<file path="config.mk">
export PLATFORM = ihp-sg13g2
export DESIGN_NAME = microstep_phase
export DESIGN_NICKNAME = d
export VERILOG_FILES = /design/src/rtl/microstep_phase.sv
export SDC_FILE = /design/constraint.sdc
export NUM_CORES = 1
export LEC_CHECK = 0
export BUFFER_PORTS_ARGS = -buffer_cell sg13g2_buf_4
export CAP_MARGIN = 20
export CORE_MARGIN = 35
export CORE_UTILIZATION = 30
export CTS_CLUSTER_DIAMETER = 80
export DETAILED_ROUTE_END_ITERATION = 10
export PLACE_DENSITY = 0.42
export RECOVER_POWER = 100
export SLEW_MARGIN = 40
export SYNTH_ARGS = -nofsm -noshare
export SYNTH_HDL_FRONTEND = slang
export SYNTH_SLANG_ARGS = --single-unit
</file>
<file path="constraint.sdc">
create_clock -name clk -period 3.44 [get_ports clk]
set_input_delay 0.516 -clock clk [delete_from_list [all_inputs] [get_ports clk]]
set_output_delay 0.516 -clock clk [all_outputs]
set_load 0.01 [all_outputs]
</file>
<file path="src/rtl/microstep_phase.sv">
// microstep_phase
//   Microstepping phase accumulator and two-coil magnitude sequencer.
//   Each accepted step moves the electrical phase (256 = one cycle) and
//   launches a LUT sequence that reads a shared quarter-wave cosine table
//   for coil A (phase) and coil B (phase - 64). The results are then scaled
//   by the current setting.
//
//   Ports
//     clk          in   clock, rising edge
//     reset        in   asynchronous, active-high
//     enable       in   step qualifier
//     step         in   one-cycle step strobe
//     dir          in   1 = add the increment, 0 = subtract it
//     step_shift   in   [2:0] increment = 1 << step_shift (7 behaves as 6)
//     current      in   [7:0] amplitude scale, sampled on the SCALE exit edge
//     cos_index    out  [5:0] address to the external LUT (1-cycle read)
//     cos_value    in   [7:0] LUT data for the previous cycle's address
//     phase        out  [7:0] electrical phase
//     coil_a_mag   out  [7:0] scaled coil A magnitude
//     coil_b_mag   out  [7:0] scaled coil B magnitude
//     coil_a_neg   out  1 = coil A current negative
//     coil_b_neg   out  1 = coil B current negative
//     out_valid    out  one-cycle pulse when the coil outputs update
//     busy         out  high whenever the sequencer is not idle
//     dbg_state    out  [2:0] sequencer state, for observation only
//
//   Handshake: there is no back-pressure. step is accepted on any rising
//   edge where step & enable is high. out_valid is a one-cycle pulse and
//   the coil outputs hold their values until the next pulse.
module microstep_phase #(
   parameter logic [7:0] PHASE_INIT = 8'd0
) (
   input  logic       clk,
   input  logic       reset,
   input  logic       enable,
   input  logic       step,
   input  logic       dir,
   input  logic [2:0] step_shift,
   input  logic [7:0] current,
   output logic [5:0] cos_index,
   input  logic [7:0] cos_value,
   output logic [7:0] phase,
   output logic [7:0] coil_a_mag,
   output logic [7:0] coil_b_mag,
   output logic       coil_a_neg,
   output logic       coil_b_neg,
   output logic       out_valid,
   output logic       busy,
   output logic [2:0] dbg_state
);

   typedef enum logic [2:0] {
      S_IDLE  = 3'd0,
      S_REQ_A = 3'd1,
      S_REQ_B = 3'd2,
      S_CAP_B = 3'd3,
      S_SCALE = 3'd4
   } state_t;

   state_t      r_state;
   state_t      w_state_next;
   logic [7:0]  r_phase;
   logic [7:0]  r_lat_phase;
   logic        r_pending;
   logic [7:0]  r_raw_a;
   logic [7:0]  r_raw_b;
   logic [7:0]  r_a_mag;
   logic [7:0]  r_b_mag;
   logic        r_a_neg;
   logic        r_b_neg;
   logic        r_valid;

   logic        w_accept;
   logic [2:0]  w_shift;
   logic [7:0]  w_inc;
   logic [7:0]  w_phase_next;
   logic        w_enter_a;
   logic [7:0]  w_b_phase;
   logic [5:0]  w_idx_a;
   logic [5:0]  w_idx_b;
   logic [15:0] w_prod_a;
   logic [15:0] w_prod_b;

   assign w_accept     = step & enable;
   assign w_shift      = (step_shift == 3'd7) ? 3'd6 : step_shift;
   assign w_inc        = 8'd1 << w_shift;
   // 8-bit arithmetic gives the modulo-256 wrap in both directions.
   assign w_phase_next = !w_accept ? r_phase :
                         (dir ? r_phase + w_inc : r_phase - w_inc);

   // A sequence starts from IDLE on a step, or chains out of SCALE when a
   // step arrived during the sequence (including one arriving in SCALE).
   assign w_enter_a = ((r_state == S_IDLE)  && w_accept) ||
                      ((r_state == S_SCALE) && (r_pending || w_accept));

   // Odd quadrants read the quarter-wave table mirrored.
   assign w_b_phase = r_lat_phase - 8'd64;
   assign w_idx_a   = r_lat_phase[6] ? (6'd63 - r_lat_phase[5:0]) : r_lat_phase[5:0];
   assign w_idx_b   = w_b_phase[6]   ? (6'd63 - w_b_phase[5:0])   : w_b_phase[5:0];

   assign w_prod_a = {8'd0, r_raw_a} * {8'd0, current};
   assign w_prod_b = {8'd0, r_raw_b} * {8'd0, current};

   always_comb begin
      w_state_next = r_state;
      case (r_state)
         S_IDLE:  if (w_accept) w_state_next = S_REQ_A;
         S_REQ_A: w_state_next = S_REQ_B;
         S_REQ_B: w_state_next = S_CAP_B;
         S_CAP_B: w_state_next = S_SCALE;
         S_SCALE: w_state_next = w_enter_a ? S_REQ_A : S_IDLE;
         default: w_state_next = S_IDLE;
      endcase
   end

   always_ff @(posedge clk or posedge reset) begin
      if (reset) begin
         // Reset parks in REQ_A so one sequence runs after release.
         r_state     <= S_REQ_A;
         r_phase     <= PHASE_INIT;
         r_lat_phase <= PHASE_INIT;
         r_pending   <= 1'b0;
         r_raw_a     <= 8'd0;
         r_raw_b     <= 8'd0;
         r_a_mag     <= 8'd0;
         r_b_mag     <= 8'd0;
         r_a_neg     <= 1'b0;
         r_b_neg     <= 1'b0;
         r_valid     <= 1'b0;
      end else begin
         r_state <= w_state_next;
         r_phase <= w_phase_next;
         r_valid <= 1'b0;

         // The sequence works on a snapshot so later steps only affect the
         // chained sequence, never the one in flight.
         if (w_enter_a) begin
            r_lat_phase <= w_phase_next;
            r_pending   <= 1'b0;
         end else if (w_accept && (r_state != S_IDLE)) begin
            r_pending   <= 1'b1;
         end

         if (r_state == S_REQ_B) r_raw_a <= cos_value;
         if (r_state == S_CAP_B) r_raw_b <= cos_value;

         if (r_state == S_SCALE) begin
            r_a_mag <= w_prod_a[15:8];
            r_b_mag <= w_prod_b[15:8];
            r_a_neg <= r_lat_phase[7] ^ r_lat_phase[6];
            r_b_neg <= w_b_phase[7] ^ w_b_phase[6];
            r_valid <= 1'b1;
         end
      end
   end

   assign cos_index  = (r_state == S_REQ_B) ? w_idx_b : w_idx_a;
   assign phase      = r_phase;
   assign coil_a_mag = r_a_mag;
   assign coil_b_mag = r_b_mag;
   assign coil_a_neg = r_a_neg;
   assign coil_b_neg = r_b_neg;
   assign out_valid  = r_valid;
   assign busy       = (r_state != S_IDLE);
   assign dbg_state  = r_state;

endmodule

</file>
# Word level (Yosys, flattened, before mapping)
# Index checks and enable logic that the tools add are counted.
# W data, S select, Z words.
[totals] in_bits=24 regBits=55 out_inout_bits=37 wordCells=48
[classes] n_shift=1 n_eq_ne=6 reduce_logical=8 muxes=12 bitwise_logic=3 multipliers=2 add_sub_neg=5
[op_table] op="$mul A8 B8 Y16" count=2
[op_table] op="$mux W6" count=3
[op_table] op="$mux W8" count=2
[op_table] op="$pmux W3 S5" count=1
[op_table] op="$sub A6 B6 Y6 const A" count=2
[op_table] op="$add A8 B8 Y8" count=1
[op_table] op="$shl A1 B3 Y8 const A" count=1
[op_table] op="$sub A8 B7 Y8 const B" count=1
[op_table] op="$sub A8 B8 Y8" count=1
[op_table] op="$eq A3 B2 Y1 const B" count=2
[op_table] op="$eq A3 B3 Y1 const B" count=2
[op_table] op="$mux W3" count=2
[op_table] op="$mux W1" count=4
[op_table] op="$eq A3 B1 Y1 const B" count=1
[op_table] op="$logic_and A1 B1 Y1" count=3
[op_table] op="$logic_not A3 Y1" count=1
[op_table] op="$reduce_bool A3 Y1" count=1
[op_table] op="$logic_or A1 B1 Y1" count=2
[op_table] op="$ne A2 B2 Y1 const B" count=1
[op_table] op="$reduce_bool A2 Y1" count=1
[op_table] op="$xor A1 B1 Y1" count=2
[op_table] op="$and A1 B1 Y1" count=1

# Logic depth before layout (Yosys ltp)
# Gate-level depths: netlist of run 1.
[logic_depth] word_depth=6 mapped_depth=18 ltp_nobuf=14

# Worst setup path before layout of run 1
# OpenSTA, ideal clock, no wires.
[synth_timing] path_type="input to register" from="input port current[4]" to="register r_b_mag[6], in the netlist coil_b_mag[6]" required_ps=3315 path_buffers=2 setup_time_ps=125 cell_stages=16 slack_ps=613 arrival_time_ps=2702 path_cell_list="buf_16 > nand2_1 > xor2_1 > xor2_1 > xnor2_1 > o21ai_1 > nor4_1 > mux2_1 > a221oi_1 > buf_2 > nand3_1 > a221oi_1 > a21oi_2 > o21ai_1 > a21o_1 > nand3_1"
[synth_via] elab_chain_cells=1
[synth_rtl] item="start: declaration" line_no="39" source="input logic [7:0] current,"
[synth_rtl] item="$mul A8 B8 Y16" line_no="102" source="assign w_prod_b = {8'd0, r_raw_b} * {8'd0, current};"
[synth_rtl] item="end signal: assignment" line_no="149" source="r_b_mag <= w_prod_b[15:8];"
[synth_rtl] item="end: declaration" line_no="68" source="logic [7:0] r_b_mag;"
# No other way between the ends.
# A chain may end at the register's enable or synchronous reset.

# Final worst setup path of run 1
[layout_timing] from="input port current[4]" to="register r_a_mag[6], in the netlist coil_a_mag[6]"
[layout_via] elab_chain_cells=1
[layout_rtl] item="$mul A8 B8 Y16" line_no="101" source="assign w_prod_a = {8'd0, r_raw_a} * {8'd0, current};"
[layout_rtl] item="end signal: assignment" line_no="148" source="r_a_mag <= w_prod_a[15:8];"
[layout_rtl] item="end: declaration" line_no="67" source="logic [7:0] r_a_mag;"
# No other way between the ends.

==> results of run 1 <==
==> how the worst max path moves through the flow <==
| stage | startpoint | to | slack [ns] | cells after the start |
|---|---|---|---|---|
| final | current[4] | coil_a_mag[6] | 0.33 | 17 |
| after global routing | current[2] | coil_a_mag[7] | -0.009 | 17 |
| after CTS | current[3] | coil_a_mag[6] | 0.22 | 17 |
| after detailed placement | current[3] | coil_a_mag[6] | 0.02 | 17 |
| after global placement | current[3] | coil_a_mag[6] | 0.05 | 17 |
| after floorplan | current[4] | coil_b_mag[6] | 0.61 | 16 |
==> sequential cells by signal (all words and copies together) (netlist names) <==
signal       count
coil_a_mag       8
out_valid        1
r_lat_phase      8
coil_a_neg       1
r_pending        1
r_raw_a          8
r_raw_b          8
phase            8
coil_b_mag       8
coil_b_neg       1
dbg_state        3
==> cells by family after synthesis <==
logic type,count (synthesis),share of synthesized area
simple gates,459,0.292
compound gates,238,0.178
buf+inv,126,0.0954
flops,55,0.198
xor+xnor,177,0.189
mux,36,0.0482
==> placed cells by master (no fill, tap or decap), drive strengths merged, types with 34 or more instances in the layout <==
cell | netlist | layout
nor2 | 66 | 66
and2 | 40 | 40
buf | 94 | 145
xor2 | 56 | 56
o21ai | 96 | 96
dfrbpq | 55 | 55
nand2 | 171 | 171
nand3 | 34 | 34
a21oi | 71 | 71
mux2 | 36 | 36
xnor2 | 121 | 121
==> repair_timing <==
| item | 4_1_cts | 5_1_grt |
|---|---|---|
| setup buffers | 0 | 4 |
| resized for setup | 0 | 1 |
| hold buffers | 0 | 0 |
| endpoints found under the setup margin | 0 | 4 |
==> worst min-delay path: cells and delay by family (launching register included) <==
family,cells,cell delay (ns)
DFF,1,0.17
AOI/OAI and AO/OA,1,0.04
and+or+nand+nor,1,0.03
==> metal layers <==
layer | up-vias | global-route usage
Metal1 | 3828 | -
Metal2 | 3195 | 0.105
Metal3 | 38 | 0.0809
Metal4 | 4 | 0
Metal5 | - | 0
==> layout make-up <==
type | count | area [um2]
clock buffer | 9 | 212
clock inverter | 1 | 5.44
fill | 3100 | 30300
inverter | 32 | 178
multi-input combinational | 910 | 9610
sequential | 55 | 2690
timing repair buffer | 141 | 1210
==> stage by stage <==
step                       TNS, ns  setup slack, ns
after floorplan                  0            0.613
after global placement           0           0.0533
after detailed placement         0           0.0183
after CTS                        0            0.224
after global routing      -0.00899         -0.00899
final                            0            0.332
==> results.json, run 1 <==
{
  "place.gp.congestion": 0.473,
  "antenna_left": 0,
  "dp.cells": 1134,
  "grt_pass1_wl_mm": 44.8,
  "cts.root.buffer_cell": "buf_8",
  "post-route-drc-count": 0,
  "grt.total_usage": 0.0459,
  "syn_avg_cell_area_um2": 12.5,
  "synth_largest_area_cell": "dfrbpq_1",
  "final_util": 0.315,
  "hp-class": "reg -> reg",
  "r2r_setup_slack_ns": 0.37,
  "synth_top_area_share": 0.198,
  "clkLatencyLatePin_ns": 0.19,
  "crit_path_end_kind": "flip-flop",
  "grt_overflow": 0,
  "avgViaCountPerCell": 6.15,
  "die_h_um": 283,
  "report.final.slew_viol_count": 0,
  "cp_num_buf_inv": 3,
  "route.vias.total": 7065,
  "min_to": "coil_b_mag[0]",
  "hold_depth": 2,
  "synth_area_mm2": 0.0136,
  "tightest_slew_ns": 0.504,
  "metal3_length_mm": 13.2,
  "critPathArrivalTime_ns": 3.17,
  "start_util": 0.308,
  "drive_gt1_frac": 0.0453,
  "clock_sinks": 55,
  "hold_viol_final": 0,
  "coreArea_mm2": 0.0442,
  "crit_slowest_cell": "xnor2_1",
  "routed.top_layer": "Metal5",
  "crit-reg2reg-launch": "r_raw_b[2]",
  "seq_area_frac_synth": 0.198,
  "fmax_mhz": 322,
  "synth-seq-cells": 55,
  "portBuffers": 60,
  "ys_types": 37,
  "die_area_mm2": 0.0801,
  "syn-instance-count": 1091,
  "synthMostInstantiatedCell": "nand2_1",
  "setup_violations": 0,
  "r2r_cells": 16,
  "final_area_mm2": 0.0139,
  "htree_levels": 3,
  "cap_viol_max_count": 0,
  "startpoint_type": "input port",
  "clk_pin_slew_ns": 0.03,
  "slowest_delay_ns": 0.29,
  "yosys_warnings": 1,
  "numCtsBuffers": 9,
  "die_x_um": 283,
  "ios": 61,
  "outcome": "completed",
  "crit_type": "in -> reg",
  "antenna_cells": 0,
  "layout.nets": 1173,
  "cp_max_fo": 8,
  "critical_path.top_delay_family": "XOR/XNOR gates",
  "syn-num-nets": 1115,
  "tritoncts": "done",
  "post-route-period-util": 0.903,
  "whs_ns": 0.280,
  "placed_area_mm2": 0.0139,
  "area_growth_pct": 2.20,
  "drtIter0Drc": 272,
  "cts_max_path_buffers": 2,
  "path_cells": "buf_4 -> buf_1 -> buf_1 -> nand2_1 -> xor2_1 -> xor2_1 -> xnor2_1 -> or3_1 -> and2_1 -> xor2_1 -> o21ai_1 -> a21o_1 -> a22oi_1 -> nor2_2 -> a221oi_1 -> xnor2_1 -> o21ai_1",
  "critPathRequiredTime_ns": 3.50,
  "avgRoutedWirePerCell_um": 24.6,
  "r2r-end": "coil_b_mag[7]",
  "relSlewSlack": 0.799,
  "metal4_length_um": 94,
  "metal2_length_mm": 14.9,
  "min_from": "coil_b_mag[0]",
  "drtPass1Iterations": 4,
  "finalClockSkew_ns": 0.00644,
  "drv_fanout": 0,
  "fin_crit_ns": 3.11,
  "synthFlopType": "dfrbpq_1",
  "grt_pass1_vias": 7311,
  "wl_mm": 28.2,
  "dpl.hpwl_mm": 23.8,
  "synthTopCellsByCount": "nand2_1 (164), xnor2_1 (121), o21ai_1 (96)",
  "finalNonFillerCells": 1148,
  "rows": 55,
  "grt_max_degree": 9,
  "nWellTaps": 0,
  "crit_path_frequent_cell": "xor2_1",
  "antenna_found_initial": 0,
  "synth_area_leaders": "dfrbpq_1 (20%), xnor2_1 (13%), nand2_1 (8.7%)"
}
Power of run 1 is left out: the tool's default activity adds up to more than one toggle a clock period on the data nets, which glitch-free logic cannot reach.
==> inputs of run 2 (changes only) <==
--- a/config.mk
+++ b/config.mk
@@ -7,11 +7,13 @@
 export LEC_CHECK = 0
 export BUFFER_PORTS_ARGS = -buffer_cell sg13g2_buf_4
 export CAP_MARGIN = 20
+export CELL_PAD_IN_SITES_DETAIL_PLACEMENT = 2
+export CELL_PAD_IN_SITES_GLOBAL_PLACEMENT = 2
 export CORE_MARGIN = 35
 export CORE_UTILIZATION = 30
 export CTS_CLUSTER_DIAMETER = 80
 export DETAILED_ROUTE_END_ITERATION = 10
-export PLACE_DENSITY = 0.42
+export PLACE_DENSITY = 0.63
 export RECOVER_POWER = 100
 export SLEW_MARGIN = 40
 export SYNTH_ARGS = -nofsm -noshare
==> constraint.sdc (replaced) <==
create_clock -name clk -period 3.9 [get_ports clk]
set_input_delay 0.585 -clock clk [delete_from_list [all_inputs] [get_ports clk]]
set_output_delay 0.585 -clock clk [all_outputs]
set_load 0.01 [all_outputs]
==> run 2 against run 1 <==
  * Die area unchanged
  * Sequential share of layout area rose by 0.089 points
  * Global-route usage is 0.52 points higher
  * Clock-buffer cell count unchanged
  * Utilization down 0.14 points
  * Largest cell class unchanged
==> results.json, run 2 (synthesized netlist as in run 1, its figures left out) <==
{
  "grt_pass1_wl_mm": 50.5,
  "slowest_delay_ns": 0.38,
  "startpoint_type": "input port",
  "final_util": 0.313,
  "wl_mm": 31.5,
  "critPathArrivalTime_ns": 3.57,
  "avgViaCountPerCell": 6.24,
  "hold_buffers": 0,
  "startpoint": "current[2]",
  "avgRoutedWirePerCell_um": 27.7,
  "drtPass1Iterations": 4,
  "finalWorstSetupSlack_ns": 0.390,
  "hold_viol_final": 0,
  "nWellTaps": 0,
  "grt.total_usage": 0.0512,
  "crit_path_end_kind": "flip-flop",
  "crit-reg2reg-launch": "r_raw_b[1]",
  "drtIter0Drc": 243,
  "fmax_mhz": 285,
  "die_h_um": 283,
  "min_from": "coil_b_mag[4]",
  "antenna_cells": 0,
  "cts.root.buffer_cell": "buf_8",
  "cp_max_fo": 8,
  "cap_viol_max_count": 0,
  "post-route-period-util": 0.900,
  "crit_type": "in -> reg",
  "ios": 61,
  "die_area_mm2": 0.0801,
  "critical_path.top_delay_family": "compound AO/OA/AOI/OAI gates",
  "whs_ns": 0.280,
  "cts_setup_buffers": 0,
  "start_util": 0.308,
  "layout.nets": 1163,
  "setup_tns_ns": 0,
  "antenna_left": 0,
  "drv_fanout": 0,
  "clock_sinks": 55,
  "tritoncts": "done",
  "metal4_length_um": 310,
  "path_cells": "buf_4 -> buf_1 -> buf_1 -> a22oi_1 -> o21ai_1 -> xor2_1 -> a21oi_2 -> nor3_1 -> o21ai_1 -> mux2_1 -> a221oi_1 -> nand3_1 -> a221oi_1 -> a21oi_2 -> o21ai_1 -> a21o_1 -> nand3_1",
  "outcome": "completed",
  "fin_crit_ns": 3.51,
  "coreArea_mm2": 0.0442,
  "hp-class": "reg -> reg",
  "grt_max_degree": 9,
  "final_cell_mix": "nand2_1 (164), xnor2_1 (121), buf_1 (102)",
  "numCtsBuffers": 9,
  "metal2_length_mm": 17.8,
  "rsz0062_at_grt": "false",
  "portBuffers": 60,
  "grt_pass1_vias": 7876,
  "report.final.slew_viol_count": 0,
  "antenna_found_initial": 0,
  "drive_gt1_frac": 0.0448,
  "crit_slowest_cell": "a221oi_1",
  "metal3_length_mm": 13.3,
  "setup_violations": 0,
  "tightest_slew_ns": 0.586,
  "route.vias.total": 7105,
  "dpl.hpwl_mm": 26.6,
  "clkLatencyLatePin_ns": 0.19,
  "place.gp.congestion": 0.472,
  "rows": 55,
  "cts_max_path_buffers": 2,
  "post-route-drc-count": 0,
  "relSlewSlack": 0.766,
  "grt_overflow": 0,
  "clk_pin_slew_ns": 0.03,
  "area_growth_pct": 1.73,
  "finalClockSkew_ns": 0.00887,
  "dp_slack_ns": 0.275,
  "htree_levels": 3,
  "cp_num_buf_inv": 3,
  "die_x_um": 283,
  "cts-resized-gates": 0,
  "critPathRequiredTime_ns": 3.96,
  "crit_path_frequent_cell": "o21ai_1",
  "layout_commonest_cell": "nand2_1"
}
[run 2: worst register-to-register path: stages (launching register included)]
cell,delay [ns]
dfrbpq_1,0.22
buf_1,0.18
buf_1,0.21
nand4_1,0.33
a21oi_1,0.25
nand4_1,0.16
inv_1,0.08
o21ai_1,0.09
o21ai_1,0.12
nand3_1,0.12
a221oi_1,0.41
nand3_1,0.15
a221oi_1,0.31
a21oi_2,0.15
o21ai_1,0.18
a21o_1,0.15
nand3_1,0.08
[run 2: through the flow]
stage / std cells / area (um2)
finish: 1138 / 13900
global route: 1138 / 13900
CTS: 1138 / 14100
detailed placement: 1128 / 13900
global placement: 1128 / 13900
floorplan: 1091 / 13600
[run 2: path summary, 6_finish.rpt]
kind	endpoint	slack, ns	cells after the start
max in group asynchronous	coil_b_mag[1]	2.43	4
hold / removal	coil_b_mag[4]	0.28	2
setup / recovery	coil_b_mag[6]	0.39	17
min in group asynchronous	coil_a_mag[3]	0.90	2
hold reg to reg	coil_b_mag[4]	0.28	2
setup reg to reg	coil_b_mag[6]	0.61	16
[run 2: metal layers]
metal,GRT usage,up-vias,share of wire
Metal2,0.128,3265,0.57
Metal3,0.0813,34,0.42
Metal1,-,3806,-
Metal5,0,-,0
Metal4,0,0,0.0098
[run 2: cell type report]
| cell class | instances | area [um2] |
|---|---|---|
| Sequential cell | 55 | 2690 |
| Clock buffer | 9 | 212 |
| Fill cell | 3282 | 30400 |
| Timing Repair Buffer | 131 | 1150 |
| Inverter | 32 | 178 |
| Multi-Input combinational cell | 910 | 9610 |
| Clock inverter | 1 | 5.44 |
Power of run 2 is left out for the same reason.
==> inputs of run 3 (changes only) <==
--- a/config.mk
+++ b/config.mk
@@ -9,11 +9,12 @@
 export CAP_MARGIN = 20
 export CELL_PAD_IN_SITES_DETAIL_PLACEMENT = 2
 export CELL_PAD_IN_SITES_GLOBAL_PLACEMENT = 2
-export CORE_MARGIN = 35
+export CORE_MARGIN = 25
 export CORE_UTILIZATION = 30
+export CTS_BUF_LIST = sg13g2_buf_16
 export CTS_CLUSTER_DIAMETER = 80
 export DETAILED_ROUTE_END_ITERATION = 10
-export PLACE_DENSITY = 0.63
+export PLACE_DENSITY = 0.77
 export RECOVER_POWER = 100
 export SLEW_MARGIN = 40
 export SYNTH_ARGS = -nofsm -noshare
==> run 3 against run 2 <==
  * Clock-buffer cell count unchanged
  * Maximum frequency increased by 2.2%
  * Cell count increased by 0.26%
  * Die area decreased by 14%
  * Clock skew decreased by 0.00069 ns
  * Via count increased by 2.2%
  * Critical path type unchanged
==> results.json, run 3 (synthesized netlist as in run 1, its figures left out) <==
{
  "setup_tns_ns": 0,
  "setup_violations": 0,
  "coreArea_mm2": 0.0441,
  "finalClockSkew_ns": 0.00818,
  "avgViaCountPerCell": 6.36,
  "final_cell_mix": "nand2_1 (164), xnor2_1 (121), buf_1 (102)",
  "seq_area_mm2": 0.00269,
  "avgRoutedWirePerCell_um": 27.5,
  "cts-resized-gates": 0,
  "portBuffers": 60,
  "antenna_left": 0,
  "htree_levels": 3,
  "layout_commonest_cell": "nand2_1",
  "place.gp.congestion": 0.482,
  "hold_viol_final": 0,
  "cts.root.buffer_cell": "buf_16",
  "crit_path_end_kind": "flip-flop",
  "hold_buffers": 0,
  "drive_gt1_frac": 0.0429,
  "antenna_found_initial": 0,
  "critPathRequiredTime_ns": 3.95,
  "dpl.hpwl_mm": 25.9,
  "tightest_slew_ns": 0.569,
  "drtPass1Iterations": 4,
  "grt_max_degree": 9,
  "die_h_um": 263,
  "area_growth_pct": 3.58,
  "crit_type": "in -> reg",
  "crit_path_frequent_cell": "buf_1",
  "rows": 55,
  "fillers": 3213,
  "fin_crit_ns": 3.43,
  "rsz0062_at_grt": "false",
  "grt.total_usage": 0.0595,
  "final_util": 0.320,
  "cts_max_path_buffers": 2,
  "clock_sinks": 55,
  "drv_fanout": 0,
  "ios": 61,
  "dp.cells": 1127,
  "tritoncts": "done",
  "antenna_cells": 0,
  "numCtsBuffers": 9,
  "clk_pin_slew_ns": 0.03,
  "outcome": "completed",
  "fmax_mhz": 291,
  "clkLatencyLatePin_ns": 0.17,
  "die_area_mm2": 0.0692,
  "finalNonFillerCells": 1141,
  "grt_pass1_vias": 7805,
  "hp-class": "reg -> reg",
  "route.vias.total": 7258,
  "cap_viol_max_count": 0,
  "layout.nets": 1166,
  "cp_max_fo": 7,
  "critPathArrivalTime_ns": 3.48,
  "report.final.slew_viol_count": 0,
  "grt_overflow": 0,
  "post-route-period-util": 0.880,
  "start_util": 0.309,
  "crit_slowest_cell": "nor4_1",
  "startpoint_type": "input port",
  "wl_mm": 31.4,
  "post-route-drc-count": 0,
  "multi_input_area_mm2": 0.00962,
  "whs_ns": 0.279,
  "die_x_um": 263,
  "path_cells": "buf_1 -> buf_1 -> nand2_1 -> xor2_1 -> xor2_1 -> xnor2_1 -> o21ai_1 -> nor4_1 -> mux2_1 -> a221oi_1 -> buf_1 -> nand3_1 -> a221oi_1 -> a21oi_2 -> o21ai_1 -> a21o_1 -> nand3_1",
  "grt_pass1_wl_mm": 50.1,
  "relSlewSlack": 0.773,
  "nWellTaps": 0,
  "slowest_delay_ns": 0.31,
  "drtIter0Drc": 340
}
## run 3: changes by cell type in the layout (fill, tap and decap cells not counted)
cell / delta
nor3_1: -1
buf_16: +9
buf_8: -9
buf_4: -2
buf_2: -1
dlygate4sd2_1: +6
nor3_2: +1
## run 3: final timing paths
path,from,to,slack (ns),depth (start not counted)
worst max-delay path,current[3],coil_b_mag[6],0.47,17
worst min-delay path,coil_b_mag[1],coil_b_mag[1],0.28,2
worst max register to register,r_raw_b[2],coil_b_mag[6],0.64,17
worst min register to register,coil_b_mag[1],coil_b_mag[1],0.28,2
max in group asynchronous,reset,coil_b_mag[3],2.15,5
min in group asynchronous,reset,r_raw_a[6],0.89,2
## run 3: area by class of cell
class,count,area share
inverter,32,0.0126
multi-input combinational,910,0.682
timing repair buffer,134,0.0850
clock inverter,1,0.000386
sequential,55,0.191
clock buffer,9,0.0289
## run 3: per-stage QoR
stage          instance area [um2]  setup WS [ns]
6_report                     14100          0.467
5_1_grt                      14100          0.179
4_1_cts                      14300          0.301
3_5_place_dp                 13900          0.124
3_3_place_gp                 13900          0.408
2_1_floorplan                13600           1.00
## run 3: per-layer routing
layer,GRT usage,vias up,routed length [um]
Metal1,-,3815,-
Metal2,0.156,3361,18000
Metal3,0.0884,78,12900
Metal4,0.000125,4,471
Metal5,0,-,43
## run 3: worst max-delay path, delay by kind of cell
family / cells / cell delay [ns]
compound gates: 6 / 1.05
xor+xnor: 3 / 0.58
buf+inv: 3 / 0.43
mux: 1 / 0.24
simple gates: 4 / 0.59
## run 3: what timing repair did
action                     4_1_cts  5_1_grt
setup buffers                    0        4
hold endpoints to repair         0        0
setup endpoints to repair        0        2
Power of run 3 is left out for the same reason.
